==> src/rtl/fifo_ptr_gen.sv <==
// fifo_ptr_gen
//   Per-side pointer generator for an asynchronous FIFO. One instance sits
//   in the write domain and one in the read domain. It advances a binary
//   pointer on accepted requests and publishes a registered Gray pointer for
//   the flag logic and the opposite domain. It also drives the RAM address
//   and synchronizes the remote Gray pointer into the local clock domain.
//
// Parameters
//   ADDR_WIDTH  : pointer width including the wrap bit (depth = 2^(ADDR_WIDTH-1))
//   SYNC_STAGES : synchronizer flops on the remote pointer (2..4)
//
// Ports
//   i_clk              : local clock, rising edge
//   i_rst              : synchronous active-high reset
//   i_req              : write request (write side) / read request (read side)
//   i_block            : full (write side) / empty (read side) from the flag stage
//   i_clr_err          : synchronous clear of o_err_sticky
//   i_remote_gray      : Gray pointer from the opposite domain (asynchronous)
//   o_ack              : request accepted this cycle (combinational)
//   o_ptr_bin          : registered binary pointer
//   o_ptr_gray         : registered Gray pointer
//   o_addr_mem         : RAM address (binary pointer without the wrap bit)
//   o_remote_gray_sync : i_remote_gray after SYNC_STAGES local flops
//   o_err_sticky       : set by any request attempted while blocked
module fifo_ptr_gen #(
    parameter int ADDR_WIDTH  = 8,
    parameter int SYNC_STAGES = 2
) (
    input  logic                  i_clk,
    input  logic                  i_rst,
    input  logic                  i_req,
    input  logic                  i_block,
    input  logic                  i_clr_err,
    input  logic [ADDR_WIDTH-1:0] i_remote_gray,
    output logic                  o_ack,
    output logic [ADDR_WIDTH-1:0] o_ptr_bin,
    output logic [ADDR_WIDTH-1:0] o_ptr_gray,
    output logic [ADDR_WIDTH-2:0] o_addr_mem,
    output logic [ADDR_WIDTH-1:0] o_remote_gray_sync,
    output logic                  o_err_sticky
);

    localparam logic [ADDR_WIDTH-1:0] ONE = ADDR_WIDTH'(1);

    logic [ADDR_WIDTH-1:0]                  r_ptr_bin;
    logic [ADDR_WIDTH-1:0]                  r_ptr_gray;
    logic                                   r_err;
    logic [SYNC_STAGES-1:0][ADDR_WIDTH-1:0] r_sync;

    logic [ADDR_WIDTH-1:0] w_bin_nxt;
    logic [ADDR_WIDTH-1:0] w_gray_nxt;

    assign o_ack = i_req & ~i_block & ~i_rst;

    // Gray is derived from the incremented binary value and registered, so
    // the published pointer is glitch-free and changes one bit per accept.
    assign w_bin_nxt  = r_ptr_bin + ONE;
    assign w_gray_nxt = w_bin_nxt ^ (w_bin_nxt >> 1);

    always_ff @(posedge i_clk) begin
        if (i_rst) begin
            r_ptr_bin  <= '0;
            r_ptr_gray <= '0;
        end else if (o_ack) begin
            r_ptr_bin  <= w_bin_nxt;
            r_ptr_gray <= w_gray_nxt;
        end
    end

    // Clear beats set, so a clear coinciding with a blocked request leaves 0.
    always_ff @(posedge i_clk) begin
        if (i_rst)
            r_err <= 1'b0;
        else if (i_clr_err)
            r_err <= 1'b0;
        else if (i_req && i_block)
            r_err <= 1'b1;
    end

    // Plain flop chain: no logic between stages so each bit resolves cleanly.
    always_ff @(posedge i_clk) begin
        if (i_rst) begin
            r_sync <= '0;
        end else begin
            r_sync[0] <= i_remote_gray;
            for (int i = 1; i < SYNC_STAGES; i++)
                r_sync[i] <= r_sync[i-1];
        end
    end

    assign o_ptr_bin          = r_ptr_bin;
    assign o_ptr_gray         = r_ptr_gray;
    assign o_addr_mem         = r_ptr_bin[ADDR_WIDTH-2:0];
    assign o_remote_gray_sync = r_sync[SYNC_STAGES-1];
    assign o_err_sticky       = r_err;

endmodule

==> config.mk <==
export PLATFORM = ihp-sg13g2
export DESIGN_NAME = fifo_ptr_gen
export DESIGN_NICKNAME = d
export VERILOG_FILES = /design/src/rtl/fifo_ptr_gen.sv
export SDC_FILE = /design/constraint.sdc
export NUM_CORES = 1
export LEC_CHECK = 0
export BUFFER_PORTS_ARGS = -buffer_cell sg13g2_buf_2
export CAP_MARGIN = 0
export CORE_MARGIN = 18
export CORE_UTILIZATION = 53
export CTS_BUF_LIST = sg13g2_buf_4 sg13g2_buf_8
export CTS_CLUSTER_DIAMETER = 120
export DETAILED_ROUTE_END_ITERATION = 10
export PLACE_DENSITY = 0.89
export SLEW_MARGIN = 5
export SYNTH_ARGS = -nofsm -noshare
export SYNTH_HDL_FRONTEND = slang
export SYNTH_SLANG_ARGS = --single-unit
==> constraint.sdc <==
create_clock -name i_clk -period 1.1 [get_ports i_clk]
set_input_delay 0.11 -clock i_clk [delete_from_list [all_inputs] [get_ports i_clk]]
set_output_delay 0.11 -clock i_clk [all_outputs]
set_load 0.05 [all_outputs]
==> ihp-sg13g2_excerpts/config.mk <==
# Excerpt of ihp-sg13g2/config.mk
# A value set with ?= is a default, which the design's own settings replace.
export DONT_USE_CELLS += \
sg13g2_lgcp_1 \
sg13g2_sighold \
sg13g2_slgcp_1 \
sg13g2_dfrbp_2
export MIN_ROUTING_LAYER    ?= Metal2
export MAX_ROUTING_LAYER    ?= Metal5
==> ihp-sg13g2_excerpts/tech.lef <==
# Excerpt of ihp-sg13g2/lef/sg13g2_tech.lef
LAYER Metal1
  TYPE ROUTING ;
  DIRECTION HORIZONTAL ;
  PITCH 0.42 ;
  WIDTH 0.16 ;
END Metal1
LAYER Metal2
  TYPE ROUTING ;
  DIRECTION VERTICAL ;
  PITCH 0.48 ;
  WIDTH 0.20 ;
END Metal2
LAYER Metal3
  TYPE ROUTING ;
  DIRECTION HORIZONTAL ;
  PITCH 0.42 ;
  WIDTH 0.20 ;
END Metal3
LAYER Metal4
  TYPE ROUTING ;
  DIRECTION VERTICAL ;
  PITCH 0.48 ;
  WIDTH 0.20 ;
END Metal4
LAYER Metal5
  TYPE ROUTING ;
  DIRECTION HORIZONTAL ;
  PITCH 0.42 ;
  WIDTH 0.20 ;
END Metal5
# Excerpt of ihp-sg13g2/lef/sg13g2_stdcell.lef
SITE CoreSite
  CLASS CORE ;
  SIZE 0.48 BY 3.78 ;
END CoreSite
==> ihp-sg13g2_excerpts/setRC.tcl <==
# Excerpt of ihp-sg13g2/setRC.tcl
# Resistance in kohm and capacitance in pF, per um of wire. Final timing uses extracted values instead.
set_layer_rc -layer Metal2 -resistance 2.53519E-03 -capacitance 1.69121E-04
set_layer_rc -layer Metal3 -resistance 1.54329E-03 -capacitance 1.82832E-04
set_layer_rc -layer Metal4 -resistance 6.31424E-04 -capacitance 1.66454E-04
set_layer_rc -layer Metal5 -resistance 6.84051E-04 -capacitance 8.57431E-05
set_wire_rc -signal -resistance 2.07259E-03 -capacitance 1.73072E-04
set_wire_rc -clock -resistance 2.48603E-03 -capacitance 1.44812E-04
==> ihp-sg13g2_excerpts/cells.lib <==
/* An excerpt, not the whole library; the values are those that the flow read. Cells: for some kinds
   of gate, the type with the most instances after synthesis (run 1). It also covers part of the
   worst setup path after synthesis (run 1). Some of that path's arcs have their delay table, in
   full. The other tables are samples, cut to their first index points. Everything else is left out.
   */
/* ihp-sg13g2/lib/sg13g2_stdcell_typ_1p20V_25C.lib */
library (sg13g2_stdcell_typ_1p20V_25C) {
  delay_model : table_lookup;
  capacitive_load_unit (1,pf);
  leakage_power_unit : "1pW";
  time_unit : "1ns";
  voltage_unit : "1V";
  nom_temperature : 25;
  nom_voltage : 1.2;
  operating_conditions (sg13g2_stdcell_typ_1p20V_25C) {
    process : 1;
    temperature : 25;
    voltage : 1.2;
  }
  power_lut_template (POWER_7x7ds1) {
    variable_1 : input_transition_time;
    variable_2 : total_output_net_capacitance;
  }
  lu_table_template (TIMING_DELAY_7x7ds1) {
    variable_1 : input_net_transition;
    variable_2 : total_output_net_capacitance;
  }
  power_lut_template (passive_POWER_7x1ds1) {
    variable_1 : input_transition_time;
  }
  cell (sg13g2_buf_1) {
    area : 7.2576;
    cell_leakage_power : 110.317;
    pin (X) {
      direction : "output";
      function : "A";
    }
    pin (A) {
      direction : "input";
      capacitance : 0.00226339;
    }
  }
  cell (sg13g2_dfrbpq_1) {
    area : 48.9888;
    cell_leakage_power : 510.516;
    pin (Q) {
      direction : "output";
      function : "IQ";
      timing () {
        related_pin : "CLK";
        timing_sense : non_unate;
        timing_type : rising_edge;
        cell_rise (TIMING_DELAY_7x7ds1) {
          index_1 ("0.0186, 0.0966, 0.174, 0.3294, 0.6408, 1.263, 2.5074");
          index_2 ("0.001, 0.0234, 0.039, 0.0648, 0.108, 0.18, 0.3");
          values ( \
            "0.156312, 0.221556, 0.264872, 0.336742, 0.456284, 0.655461, 0.98727", \
            "0.193883, 0.259702, 0.303134, 0.374646, 0.494267, 0.693571, 1.02603", \
            "0.219552, 0.28525, 0.328671, 0.400172, 0.519756, 0.718981, 1.05283", \
            "0.258003, 0.323679, 0.367198, 0.438686, 0.558207, 0.75734, 1.0894", \
            "0.313349, 0.378983, 0.422406, 0.494019, 0.613563, 0.812697, 1.14462", \
            "0.389671, 0.455303, 0.498808, 0.570266, 0.689911, 0.889149, 1.22102", \
            "0.492522, 0.55849, 0.601935, 0.673454, 0.793027, 0.992345, 1.32417" \
          );
        }
      }
    }
    pin (CLK) {
      direction : "input";
      capacitance : 0.00276968;
      internal_power () {
        rise_power (passive_POWER_7x1ds1) {
          index_1 ("0.0186, 0.0966, 0.174");
          values ( \
            "0.0110468, 0.0106605, 0.0106869" \
          );
        }
      }
    }
    pin (D) {
      direction : "input";
      capacitance : 0.00141962;
    }
    pin (RESET_B) {
      direction : "input";
      capacitance : 0.00508666;
    }
    ff (IQ,IQN) {
      clear : "RESET_B'";
      clocked_on : "CLK";
      next_state : "D";
    }
  }
  cell (sg13g2_nand4_1) {
    area : 10.8864;
    pin (Y) {
      direction : "output";
      function : "!(A*B*C*D)";
      timing () {
        related_pin : "C";
        timing_sense : negative_unate;
        timing_type : combinational;
        cell_fall (TIMING_DELAY_7x7ds1) {
          index_1 ("0.0186, 0.0966, 0.174, 0.3294, 0.6408, 1.263, 2.5074");
          index_2 ("0.001, 0.0234, 0.039, 0.0648, 0.108, 0.18, 0.3");
          values ( \
            "0.0791897, 0.257114, 0.379621, 0.581898, 0.920276, 1.48483, 2.42468", \
            "0.10484, 0.287102, 0.410026, 0.612881, 0.951772, 1.51633, 2.45636", \
            "0.122763, 0.31317, 0.436788, 0.639716, 0.978718, 1.5433, 2.48382", \
            "0.149237, 0.359991, 0.487556, 0.692292, 1.03187, 1.59691, 2.53813", \
            "0.184844, 0.43981, 0.57861, 0.793643, 1.13878, 1.70466, 2.64554", \
            "0.231357, 0.56474, 0.728882, 0.968928, 1.3381, 1.91894, 2.86522", \
            "0.305536, 0.750595, 0.96008, 1.24848, 1.67121, 2.30329, 3.28792" \
          );
        }
      }
    }
    pin (A) {
      direction : "input";
      capacitance : 0.00287103;
    }
    pin (B) {
      direction : "input";
      capacitance : 0.00301034;
    }
    pin (C) {
      direction : "input";
      capacitance : 0.00302907;
    }
    pin (D) {
      direction : "input";
      capacitance : 0.00299934;
    }
  }
  cell (sg13g2_nor2b_1) {
    area : 9.072;
    cell_leakage_power : 130.258;
    pin (Y) {
      direction : "output";
      function : "!(A+!B_N)";
      internal_power () {
        related_pin : "B_N";
        rise_power (POWER_7x7ds1) {
          index_1 ("0.0186, 0.0966");
          index_2 ("0.001, 0.0234, 0.039");
          values ( \
            "0.00436584, 0.0045332, 0.00452125", \
            "0.00426615, 0.00448037, 0.00457411" \
          );
        }
      }
    }
    pin (A) {
      direction : "input";
      capacitance : 0.00292348;
    }
    pin (B_N) {
      direction : "input";
      capacitance : 0.00226593;
    }
  }
  cell (sg13g2_xnor2_1) {
    area : 14.5152;
    cell_leakage_power : 194.767;
    pin (Y) {
      direction : "output";
      function : "!(A^B)";
    }
    pin (A) {
      direction : "input";
      capacitance : 0.00562179;
    }
    pin (B) {
      direction : "input";
      capacitance : 0.00508831;
    }
  }
}
Word level (Yosys, flattened, before mapping)
Cells that the tools add are included.
{"block": "word_totals", "regBits": 33, "inputBits": 13, "romBits": 0, "out_inout_bits": 33, "n_memories": 0, "latch_bits": 0, "word_cells": 13, "mem_bits_rw": 0}
{"block": "classes", "muxes": 0, "n_mul": 0, "n_eq_ne": 0, "add_sub_neg": 1, "shift": 0, "div_mod_pow": 0, "order_cmp": 0, "reduce_logical": 2, "bitwise_logic": 5}
{"op": "8-bit by 1-bit adder with 8-bit output, second input constant", "count": 1}
{"op": "8-bit by 7-bit XOR with 8-bit output", "count": 1}
{"op": "1-bit AND", "count": 2}
{"op": "1-bit NOT", "count": 2}
{"op": "2-bit OR reduction", "count": 1}
{"op": "1-bit logical AND", "count": 1}

Depth between registers and ports, before layout
Gate-level depths: netlist (run 1).
{"block": "logic_depth", "word_depth": 3, "depth_mapped": 6, "ltp_nobuf": 5}

Worst setup path before layout (run 1)
Ideal clock, no wire load.
{"block": "synth_timing", "path_kind": "register to register", "from": "reg r_ptr_bin[2], in the netlist o_ptr_bin[2]", "to": "reg r_ptr_bin[7], in the netlist o_ptr_bin[7]", "synth_period_minus_slack_ps": 1100, "path_stages_with_launch": 5, "setup_ps": 123, "path_slack_ps": 0, "arrival_time_ps": 977, "cell_sequence": "dfrbpq_1 nand4_1 nor4_1 xnor2_1 nor2_1"}
{"block": "synth_between", "elab_chain_cells": 1}
{"element": "from (decl)", "line_no": "45", "text": "logic [ADDR_WIDTH-1:0] r_ptr_bin;"}
{"element": "from (signal assigned)", "line_no": "65", "text": "r_ptr_bin <= w_bin_nxt;"}
{"element": "8-bit by 1-bit adder with 8-bit output", "line_no": "57", "text": "assign w_bin_nxt = r_ptr_bin + ONE;"}
Every way passes these cells.
A chain may end at the register's enable or synchronous reset.

Worst setup path after layout (run 1)
{"block": "layout_timing", "from": "reg r_ptr_bin[3], in the netlist o_ptr_bin[3]", "to": "reg r_ptr_bin[7], in the netlist o_ptr_bin[7]"}
The elaborated chain is that of the path after synthesis.

Use of the excerpt's cells after synthesis (run 1)
{"cell": "dfrbpq_1", "count": 32, "total_area_um2": 1567.6}
{"cell": "buf_1", "count": 19, "total_area_um2": 137.9}
{"cell": "nor2b_1", "count": 17, "total_area_um2": 154.2}
{"cell": "xnor2_1", "count": 10, "total_area_um2": 145.2}
{"cell": "nand4_1", "count": 1, "total_area_um2": 10.9}
{"cell": "types not in the excerpt (17)", "count": 56, "total_area_um2": 529.8}
{"cell": "all cells", "count": 135, "total_area_um2": 2545.6}

Worst setup path after synthesis (run 1), arc by arc
Ideal clock, no wire load.
{"block": "synth_path_start", "path_kind": "register to register", "launch_clock_arrival_ns": 0.0000}
{"cell": "dfrbpq_1", "pins": "CLK -> Q", "edges": "rise -> rise", "in_slew_ns": 0.0000, "fanout": 8, "load_pF": 0.0756, "arc_delay_ns": 0.3574}
{"cell": "nand4_1", "pins": "C -> Y", "edges": "rise -> fall", "in_slew_ns": 0.3121, "fanout": 4, "load_pF": 0.0118, "arc_delay_ns": 0.2470}
{"cell": "nor4_1", "pins": "B -> Y", "edges": "fall -> rise", "in_slew_ns": 0.2032, "fanout": 1, "load_pF": 0.0051, "arc_delay_ns": 0.2078}
{"cell": "xnor2_1", "pins": "B -> Y", "edges": "rise -> rise", "in_slew_ns": 0.1591, "fanout": 1, "load_pF": 0.0030, "arc_delay_ns": 0.1237}
{"cell": "nor2_1", "pins": "B -> Y", "edges": "rise -> fall", "in_slew_ns": 0.0822, "fanout": 1, "load_pF": 0.0014, "arc_delay_ns": 0.0407}
{"block": "synth_path_end", "arrival_time_ns": 0.9766, "required_ns": 0.9770, "path_slack_ns": 0.0003}

==> impl_metrics.ini, run 1 <==
[layout]
register_area_um2 = 1570
layout.filler_cells = 213
area_of_the_multi_input_gates_um2 = 789
finish.net_count = 228
flow.area_growth_from_synthesis_pct = 27.9
layout-drive-gt1-share_pct = 26.3
antenna_cells = 0

[die]
fp.dieH_um = 105
pin_count = 46
tap_cells = 0
die_width_um = 105
core_um2 = 4670
floorplan.die_area_um2 = 11100
floorplan.initialDensity_pct = 54.5
floorplan.rows = 18

[routing]
metal3_length_mm = 1.57
dr_total_vias = 1022
dr_wl_metal4_um = 105
routedLengthmetal2_mm = 2.92
detail_route.vias_per_cell = 4.80
finalWirelength_mm = 4.59
first_iter_violations = 50
firstDrtPassIters = 4
detail_route.drc_violations = 0
drt-wirelength-per-cell_um = 21.6
postRouteAntennaNets = 0

[power]
sequentialPowerShare_pct = 70.3
ir_worst_vdd_v = 0.00385
sw_frac_of_total_pct = 14.8
power_per_cell_area_nw_per_um2 = 705
power.internal_w = 0.00195
p_sw_w = 0.000341
clock_power_share_pct = 23.8
power_frac_comb_pct = 5.9
power_leakage_nw = 109

[setup_path]
start_kind = flip-flop
r2r-start = o_ptr_bin[3]
timing.reg2reg.worst_path_depth = 5
critical_path.endpoint_type = flip-flop
critical_path.startpoint = o_ptr_bin[3]
worst-setup-path-type = reg -> reg
timing.critical_path.required_ns = 1.20
crit-reg2reg-capture = o_ptr_bin[7]
r2r_slack_ns = 0.10
crit_path_max_fanout = 7
critical_path_arrival_ns = 1.10

[synthesis]
yosys.area_share.simple_pct = 19.5
synth.lib_cells_used.distinct = 22
synth_compound_gate_area_share_pct = 3.56
avgSynthCellArea_um2 = 18.9
post_synthesis_sequential_element_count = 32
yosys_warnings = 1
synth.mux.area_fraction_pct = 0
xor_xnor_fraction_of_synth_area_pct = 7.98
netlist_area_um2 = 2550
dominant_combinational_cell_family_by_area_after_synthesis = simple AND/OR/NAND/NOR gates
dominantRegCellSynth = sg13g2_dfrbpq_1
syn-instance-count = 135
yosysSeqAreaShare_pct = 61.6

[sta]
min_period_over_period_pct = 90.6
max_slew_margin_pct = 93.0
final-hold-violation-count = 0
grt_setup_unrepaired = false
tns_setup_ns = 0
timing.final.max_slew_violations = 0
fmaxAchievable_mhz = 1000
finalSetupViolCount = 0
drv_fanout = 0
holdWs_ns = 0.0209
final_critical_period_ns = 0.997
post_route_skew_ns = 0.00696
tightestPinTransition_ns = 0.176

[clock_tree]
tritoncts_clock_tree = done
clkSlewWorstSetupHoldPaths_ns = 0.04
ctsRootBufferMaster = sg13g2_buf_4
max-clock-path-buffers = 2
hold_bufs_inserted_after_cts = 0
cts_htree_levels = 3
clock_buffers_created_by_tritoncts = 9
worst_skew_pair.late_latency_ns = 0.22
post_cts_resize_count = 0
clock_tree_sinks = 32

[hold_path]
hold_path_depth = 2
worstHoldStart = i_clr_err
timing.hold.worst.class = in -> reg
worst_hold_endpoint = o_err_sticky

[job]
cap_viol_max_count = 0

[global_route]
global_route_wire_length_before_repair_mm = 7.00
track_usage_pct = 6.33
grt_start_max_net_pins = 9
globalRoute.totalOverflow = 0
first_global_vias = 1009
antenna_found_initial = 0

[outcome]
status = finished clean

[place]
port_buffers = 45
place_congestion = 0.532
detailed_place_hpwl_mm = 3.76
==> worst max-delay path by stage <==
stage	end	cells after the start	slack (ns)
detailed placement	o_ptr_bin[7]	4	0.03
floorplan	o_ptr_bin[7]	4	0.0003
global route	o_ptr_bin[7]	5	0.03
finish	o_ptr_bin[7]	5	0.10
global placement	o_ptr_bin[7]	4	0.15
CTS	o_ptr_bin[7]	4	0.02
==> worst max-delay path: stages (launching register included) <==
cell	delay, ns
sg13g2_dfrbpq_1	0.26
sg13g2_nand4_1	0.14
sg13g2_buf_2	0.12
sg13g2_nor4_1	0.19
sg13g2_xnor2_1	0.13
sg13g2_nor2_1	0.04
==> sequential cells by signal, indices dropped and copies added (netlist names) <==
register            flops
r_sync                  8
o_ptr_bin               8
o_ptr_gray              7
o_err_sticky            1
o_remote_gray_sync      8
==> synth_stat cells, types with 2 or more instances <==
cell | number | area (um2)
sg13g2_buf_1 | 19 | 138
sg13g2_a21oi_1 | 4 | 36.3
sg13g2_xnor2_1 | 10 | 145
sg13g2_inv_1 | 3 | 16.3
sg13g2_nor4_1 | 2 | 21.8
sg13g2_nor3_1 | 6 | 54.4
sg13g2_dfrbpq_1 | 32 | 1570
sg13g2_o21ai_1 | 6 | 54.4
sg13g2_xor2_1 | 4 | 58.1
sg13g2_buf_2 | 3 | 27.2
sg13g2_nand3b_1 | 6 | 76.2
sg13g2_nor2b_1 | 17 | 154
sg13g2_and2_1 | 2 | 18.1
sg13g2_nand2b_1 | 2 | 18.1
sg13g2_nor2_1 | 12 | 87.1
==> layer usage <==
| metal | vias up | global-route usage, % | part of all wire, % |
|---|---|---|---|
| Metal2 | 424 | 19.3 | 64 |
| Metal4 | 0 | 0 | 2.3 |
| Metal1 | 575 | - | - |
| Metal3 | 23 | 7.62 | 34 |
| Metal5 | - | 0 | 0 |
==> power by group through the flow <==
| stage | Combinational (W) | Sequential (W) | Clock, W |
|---|---|---|---|
| after floorplan | 0.0000844 | 0.00164 | 0 |
| after global placement | 0.000129 | 0.00163 | 0 |
| after detailed placement | 0.000134 | 0.00163 | 0 |
| after CTS | 0.000134 | 0.00161 | 0.000556 |
| after global routing | 0.000148 | 0.00161 | 0.000602 |
| final | 0.000136 | 0.00161 | 0.000546 |
==> logic make-up after synthesis <==
family | Yosys count
other cells | 1
buf+inv | 25
compound gates | 10
xor+xnor | 14
simple gates | 53
flops | 32
==> area by class of cell <==
type                       count  area share [%]
sequential                    32            48.2
multi-input combinational     77            24.2
timing repair buffer          60            15.9
tie                           32            7.13
inverter                       3           0.502
clock buffer                   9            4.01
==> metrics by stage <==
stage / setup slack (ns) / area (um2) / std cells / total power [W] / util (%)
2_1_floorplan: 0.000324 / 2770 / 166 / 0.00172 / -
6_report: 0.103 / 3260 / 213 / 0.00230 / 69.7
5_1_grt: 0.0312 / 3260 / 213 / 0.00236 / 69.7
3_5_place_dp: 0.0322 / 3100 / 201 / 0.00176 / 66.4
4_1_cts: 0.0228 / 3230 / 210 / 0.00230 / 69.2
3_3_place_gp: 0.150 / 3100 / 201 / 0.00176 / 66.4
==> cells in the final DEF, fill, tap and decap left out <==
master	count
sg13g2_buf_2	46
sg13g2_dfrbpq_1	32
sg13g2_tiehi	32
sg13g2_nor2b_1	17
sg13g2_buf_1	14
sg13g2_nor2_1	12
sg13g2_xnor2_1	10
sg13g2_buf_4	9
sg13g2_nor3_1	6
sg13g2_nand3b_1	6
sg13g2_o21ai_1	6
sg13g2_a21oi_1	4
sg13g2_xor2_1	4
sg13g2_inv_1	3
sg13g2_nand2b_1	2
sg13g2_nor4_1	2
sg13g2_and2_1	2
sg13g2_nand2b_2	1
sg13g2_or2_1	1
sg13g2_nand4_1	1
sg13g2_nand3_1	1
sg13g2_and4_1	1
sg13g2_nand2_1	1
==> repair_timing <==
action                                  4_1_cts  5_1_grt
endpoints found under the setup margin        0        2
hold endpoints to repair                      0        0
setup buffers                                 0        3
No activity file was read; power rests on OpenSTA's default activity.
==> inputs of run 2 (changes only) <==
Settings changed: BUFFER_PORTS_ARGS -buffer_cell sg13g2_buf_2 to -buffer_cell sg13g2_buf_4, CORE_UTILIZATION 53 to 47, PLACE_DENSITY 0.89 to 0.84.
Clock period 1.1 ns to 0.83 ns, I/O delays scaled along.
==> impl_metrics.ini, run 2 (synthesis results as in run 1) <==
[outcome]
status = complete, but fails checks
violated_checks = setup timing

[die]
floorplan.die_area_um2 = 12000
die_width_um = 110
fp.dieH_um = 110
floorplan.initialDensity_pct = 48.6
core_um2 = 5240
tap_cells = 0
floorplan.rows = 19
pin_count = 46

[setup_path]
path_delay_family = simple AND/OR/NAND/NOR gates
critPathBufInv = 1
critical_path_arrival_ns = 0.94
critPathCapture = o_ptr_bin[7]
slowest_stage_delay_cp_ns = 0.21
timing.critical_path.required_ns = 0.93
critical_path.startpoint = o_ptr_bin[0]
crit_cells = 5
path_cells = nand4_1 > buf_4 > nor4_2 > xnor2_1 > nor2_1
critical_path.slowest_cell = sg13g2_dfrbpq_2
timing.reg2reg.worst_path_depth = 5
crit_path_max_fanout = 4
r2r-start = o_ptr_bin[0]
crit-reg2reg-capture = o_ptr_bin[7]
r2r_slack_ns = -0.01
start_kind = flip-flop
worst-setup-path-type = reg -> reg
critical_path.endpoint_type = flip-flop

[power]
power_leakage_nw = 126
clock_power_share_pct = 24.8
ir_worst_vdd_v = 0.00449
p_sw_w = 0.000490
power_per_cell_area_nw_per_um2 = 836
total_power_w = 0.00314
power_frac_comb_pct = 7.1
sequentialPowerShare_pct = 68.1
sw_frac_of_total_pct = 15.6
power.internal_w = 0.00265

[global_route]
grt_start_max_net_pins = 9
global_route_wire_length_before_repair_mm = 7.26
globalRoute.totalOverflow = 0
antenna_found_initial = 0
first_global_vias = 1073
track_usage_pct = 5.67

[layout]
flow.area_growth_from_synthesis_pct = 47.7
antenna_cells = 0
layout.filler_cells = 222
layout_commonest_cell = sg13g2_buf_4
finish.net_count = 237
layout-drive-gt1-share_pct = 34.2
commonest_cells_after_routing_fill_and_taps_aside = sg13g2_buf_4 (53), sg13g2_tiehi (32), sg13g2_dfrbpq_1 (25), sg13g2_nor2b_1 (17), sg13g2_buf_1 (13)
stdcell_area_um2 = 3760

[sta]
holdWs_ns = 0.0193
timing.final.max_slew_violations = 0
worst_slack_ns = -0.0116
max_slew_margin_pct = 94.0
final-hold-violation-count = 0
tightestPinTransition_ns = 0.151
final_critical_period_ns = 0.842
drv_fanout = 0
post_route_skew_ns = 0.00923
grt_setup_unrepaired = true
finalSetupViolCount = 2
tns_setup_ns = -0.0147
fmaxAchievable_mhz = 1190
min_period_over_period_pct = 101

[routing]
postRouteAntennaNets = 0
first_iter_violations = 88
drt-wirelength-per-cell_um = 20.6
finalWirelength_mm = 4.71
detail_route.drc_violations = 0
dr_total_vias = 1080
firstDrtPassIters = 4
detail_route.vias_per_cell = 4.74

[hold_path]
timing.hold.worst.class = in -> reg
hold_path_depth = 2

[clock_tree]
clock_buffers_created_by_tritoncts = 9
cts_htree_levels = 3
ctsRootBufferMaster = sg13g2_buf_4
tritoncts_clock_tree = done
worst_skew_pair.late_latency_ns = 0.22
clkSlewWorstSetupHoldPaths_ns = 0.04
clock_tree_sinks = 32
max-clock-path-buffers = 2

[place]
port_buffers = 45
detailed_place_hpwl_mm = 3.64
preCtsSetupSlack_ns = -0.0563
place_congestion = 0.483
dpl_cell_area_um2 = 3440

[job]
cap_viol_max_count = 0
==> run 2: cell count changes in the layout (fill, tap and decap cells not counted), moves of 2 or more <==
cell | previous run | this run
sg13g2_a21oi_1 | 4 | 2
sg13g2_dlygate4sd3_1 | 0 | 2
sg13g2_nor4_1 | 2 | 0
sg13g2_buf_2 | 46 | 5
sg13g2_a21oi_2 | 0 | 2
sg13g2_nor4_2 | 0 | 2
sg13g2_buf_8 | 0 | 5
sg13g2_dfrbpq_2 | 0 | 7
sg13g2_inv_1 | 3 | 8
sg13g2_nor3_2 | 0 | 2
sg13g2_dfrbpq_1 | 32 | 25
sg13g2_nor3_1 | 6 | 4
sg13g2_buf_4 | 9 | 53
==> run 2: layout make-up <==
cell class / instances / area [um2] / area share, %
Clock buffer: 9 / 131 / 3.47
Timing Repair Buffer: 69 / 929 / 24.7
Clock inverter: 6 / 32.7 / 0.869
Sequential cell: 32 / 1580 / 42.0
Inverter: 3 / 18.1 / 0.483
Tie cell: 32 / 232 / 6.18
Multi-Input combinational cell: 77 / 836 / 22.2
==> run 2: stage by stage <==
stage	utilization, %	instances
after floorplan	-	166
after global placement	65.7	206
after detailed placement	65.7	206
after CTS	69.5	224
after global routing	71.7	228
final	71.7	228
==> run 2: worst min path at each step <==
stage / start / endpoint
floorplan: i_clr_err / o_err_sticky
global placement: i_clr_err / o_err_sticky
detailed placement: i_clr_err / o_err_sticky
CTS: i_remote_gray[7] / r_sync[7]
global route: i_remote_gray[4] / r_sync[4]
finish: i_remote_gray[2] / r_sync[2]
==> run 2: what timing repair did <==
action / in CTS / in global routing
gates resized for setup: 2 / 15
pin swaps: 3 / 7
hold buffers: 1 / 1
endpoints found under the hold margin: 1 / 1
setup buffers: 2 / 3
setup endpoints to repair: 11 / 19
==> run 2: power by group through the flow <==
stage | logic, W | clock network (W) | registers, W
floorplan | 0.000113 | 0 | 0.00218
global placement | 0.000204 | 0 | 0.00216
detailed placement | 0.000208 | 0 | 0.00216
CTS | 0.000212 | 0.000802 | 0.00214
global route | 0.000239 | 0.000878 | 0.00214
finish | 0.000223 | 0.000779 | 0.00214
==> run 2: metal layers <==
metal,vias to the layer above,GRT usage (%),routed length [um]
Metal1,594,-,-
Metal2,452,16.9,2920
Metal3,34,7.13,1620
Metal4,0,0,165
Metal5,-,0,0
==> inputs of run 3 (changes only) <==
Settings changed: BUFFER_PORTS_ARGS -buffer_cell sg13g2_buf_4 to -buffer_cell sg13g2_buf_2.
==> impl_metrics.ini, run 3 (synthesis results as in run 1) <==
[clock_tree]
max-clock-path-buffers = 2
cts_htree_levels = 3
worst_skew_pair.late_latency_ns = 0.21
tritoncts_clock_tree = done
ctsRootBufferMaster = sg13g2_buf_4
clkSlewWorstSetupHoldPaths_ns = 0.04
clock_buffers_created_by_tritoncts = 9
clock_tree_sinks = 32

[layout]
commonest_cells_after_routing_fill_and_taps_aside = sg13g2_buf_2 (43), sg13g2_tiehi (32), sg13g2_dfrbpq_1 (26), sg13g2_buf_4 (19), sg13g2_nor2b_1 (17)
layout-drive-gt1-share_pct = 33.2
fin_cells = 226
antenna_cells = 0
layout_commonest_cell = sg13g2_buf_2
finish.net_count = 235
flow.area_growth_from_synthesis_pct = 36.1
final_core_utilization_pct = 66.1

[die]
tap_cells = 0
fp.dieH_um = 110
core_um2 = 5240
floorplan.die_area_um2 = 12000
floorplan.initialDensity_pct = 48.6
pin_count = 46
floorplan.rows = 19
die_width_um = 110

[power]
ir_worst_vdd_v = 0.00576
power_per_cell_area_nw_per_um2 = 895
power_leakage_nw = 130

[sta]
drv_fanout = 0
finalSetupViolCount = 2
min_period_over_period_pct = 105
post_route_skew_ns = 0.00630
grt_setup_unrepaired = true
final_critical_period_ns = 0.875
tightestPinTransition_ns = 0.138
max_slew_margin_pct = 94.5
worst_slack_ns = -0.0451
final-hold-violation-count = 0
holdWs_ns = 0.0195
fmaxAchievable_mhz = 1140
timing.final.max_slew_violations = 0

[place]
port_buffers = 45
preCtsSetupSlack_ns = -0.0136
place_congestion = 0.493
placedCellCount = 208
detailed_place_hpwl_mm = 3.46

[setup_path]
worst-setup-path-type = reg -> reg
path_cells = nand4_1 > buf_4 > buf_1 > nor3_2 > xnor2_1 > nor2_1
crit_path_max_fanout = 5
critical_path_arrival_ns = 0.97
critical_path.endpoint_type = flip-flop
start_kind = flip-flop
timing.critical_path.required_ns = 0.92
critPathBufInv = 2
path_delay_family = simple AND/OR/NAND/NOR gates
slowest_stage_delay_cp_ns = 0.20
critical_path.slowest_cell = sg13g2_dfrbpq_2

[global_route]
track_usage_pct = 5.44
first_global_vias = 1056
antenna_found_initial = 0
grt_start_max_net_pins = 9
globalRoute.totalOverflow = 0
global_route_wire_length_before_repair_mm = 6.94

[routing]
first_iter_violations = 24
detail_route.vias_per_cell = 4.43
postRouteAntennaNets = 0
drt-wirelength-per-cell_um = 19.1
dr_total_vias = 1001
detail_route.drc_violations = 0
finalWirelength_mm = 4.33
firstDrtPassIters = 4

[outcome]
violated_checks = setup timing
status = complete, but fails checks

[job]
cap_viol_max_count = 0

[hold_path]
timing.hold.worst.class = in -> reg
[run 3: cell count changes in the layout (fill, tap and decap cells not counted), sizes merged]
| cell | delta |
|---|---|
| dlygate4sd3 | -1 |
| buf | -1 |
[run 3: report_power, final]
group          internal (W)  switching [W]
combinational     0.0000745       0.000115
clock              0.000418       0.000355
sequential          0.00213     0.00000760
[run 3: final cells by class]
cell class / instances / area (um2)
Clock inverter: 6 / 32.7
Inverter: 3 / 18.1
Clock buffer: 9 / 131
Fill cell: 265 / 1770
Multi-Input combinational cell: 77 / 827
Sequential cell: 32 / 1580
Tie cell: 32 / 232
Timing Repair Buffer: 67 / 646
[run 3: what timing repair did]
item	CTS	global route
resized for setup	2	11
pin swaps	1	3
hold buffers	1	0
setup endpoints to repair	3	20
setup buffers	0	2
endpoints found under the hold margin	1	0
[run 3: routing by layer]
| layer | up-vias | routed length, um | track usage [%] |
|---|---|---|---|
| Metal1 | 588 | - | - |
| Metal2 | 409 | 2740 | 15.4 |
| Metal3 | 4 | 1560 | 7.40 |
| Metal4 | 0 | 18 | 0 |
| Metal5 | - | 0 | 0 |
[run 3: worst register-to-register path: stages (launching register included)]
cell and delay [ns]:
sg13g2_dfrbpq_2 0.20, sg13g2_nand4_1 0.12, sg13g2_buf_4 0.12, sg13g2_buf_1 0.08
sg13g2_nor3_2 0.09, sg13g2_xnor2_1 0.11, sg13g2_nor2_1 0.04
[run 3: through the flow]
step                total power (W)  instance area, um2  setup TNS [ns]
floorplan                   0.00229                2810          -0.598
global placement            0.00234                3210        -0.00909
detailed placement          0.00234                3210         -0.0346
CTS                         0.00313                3400         -0.0215
global route                0.00321                3470          -0.508
finish                      0.00310                3470         -0.0618
[run 3: final timing paths]
path,from,end,slack (ns),depth (start not counted)
hold reg to reg,r_sync[6],o_remote_gray_sync[6],0.26,1
hold / removal,i_rst,o_err_sticky,0.02,2
setup / recovery,o_ptr_bin[1],o_ptr_bin[5],-0.05,6
setup reg to reg,o_ptr_bin[1],o_ptr_bin[5],-0.05,6
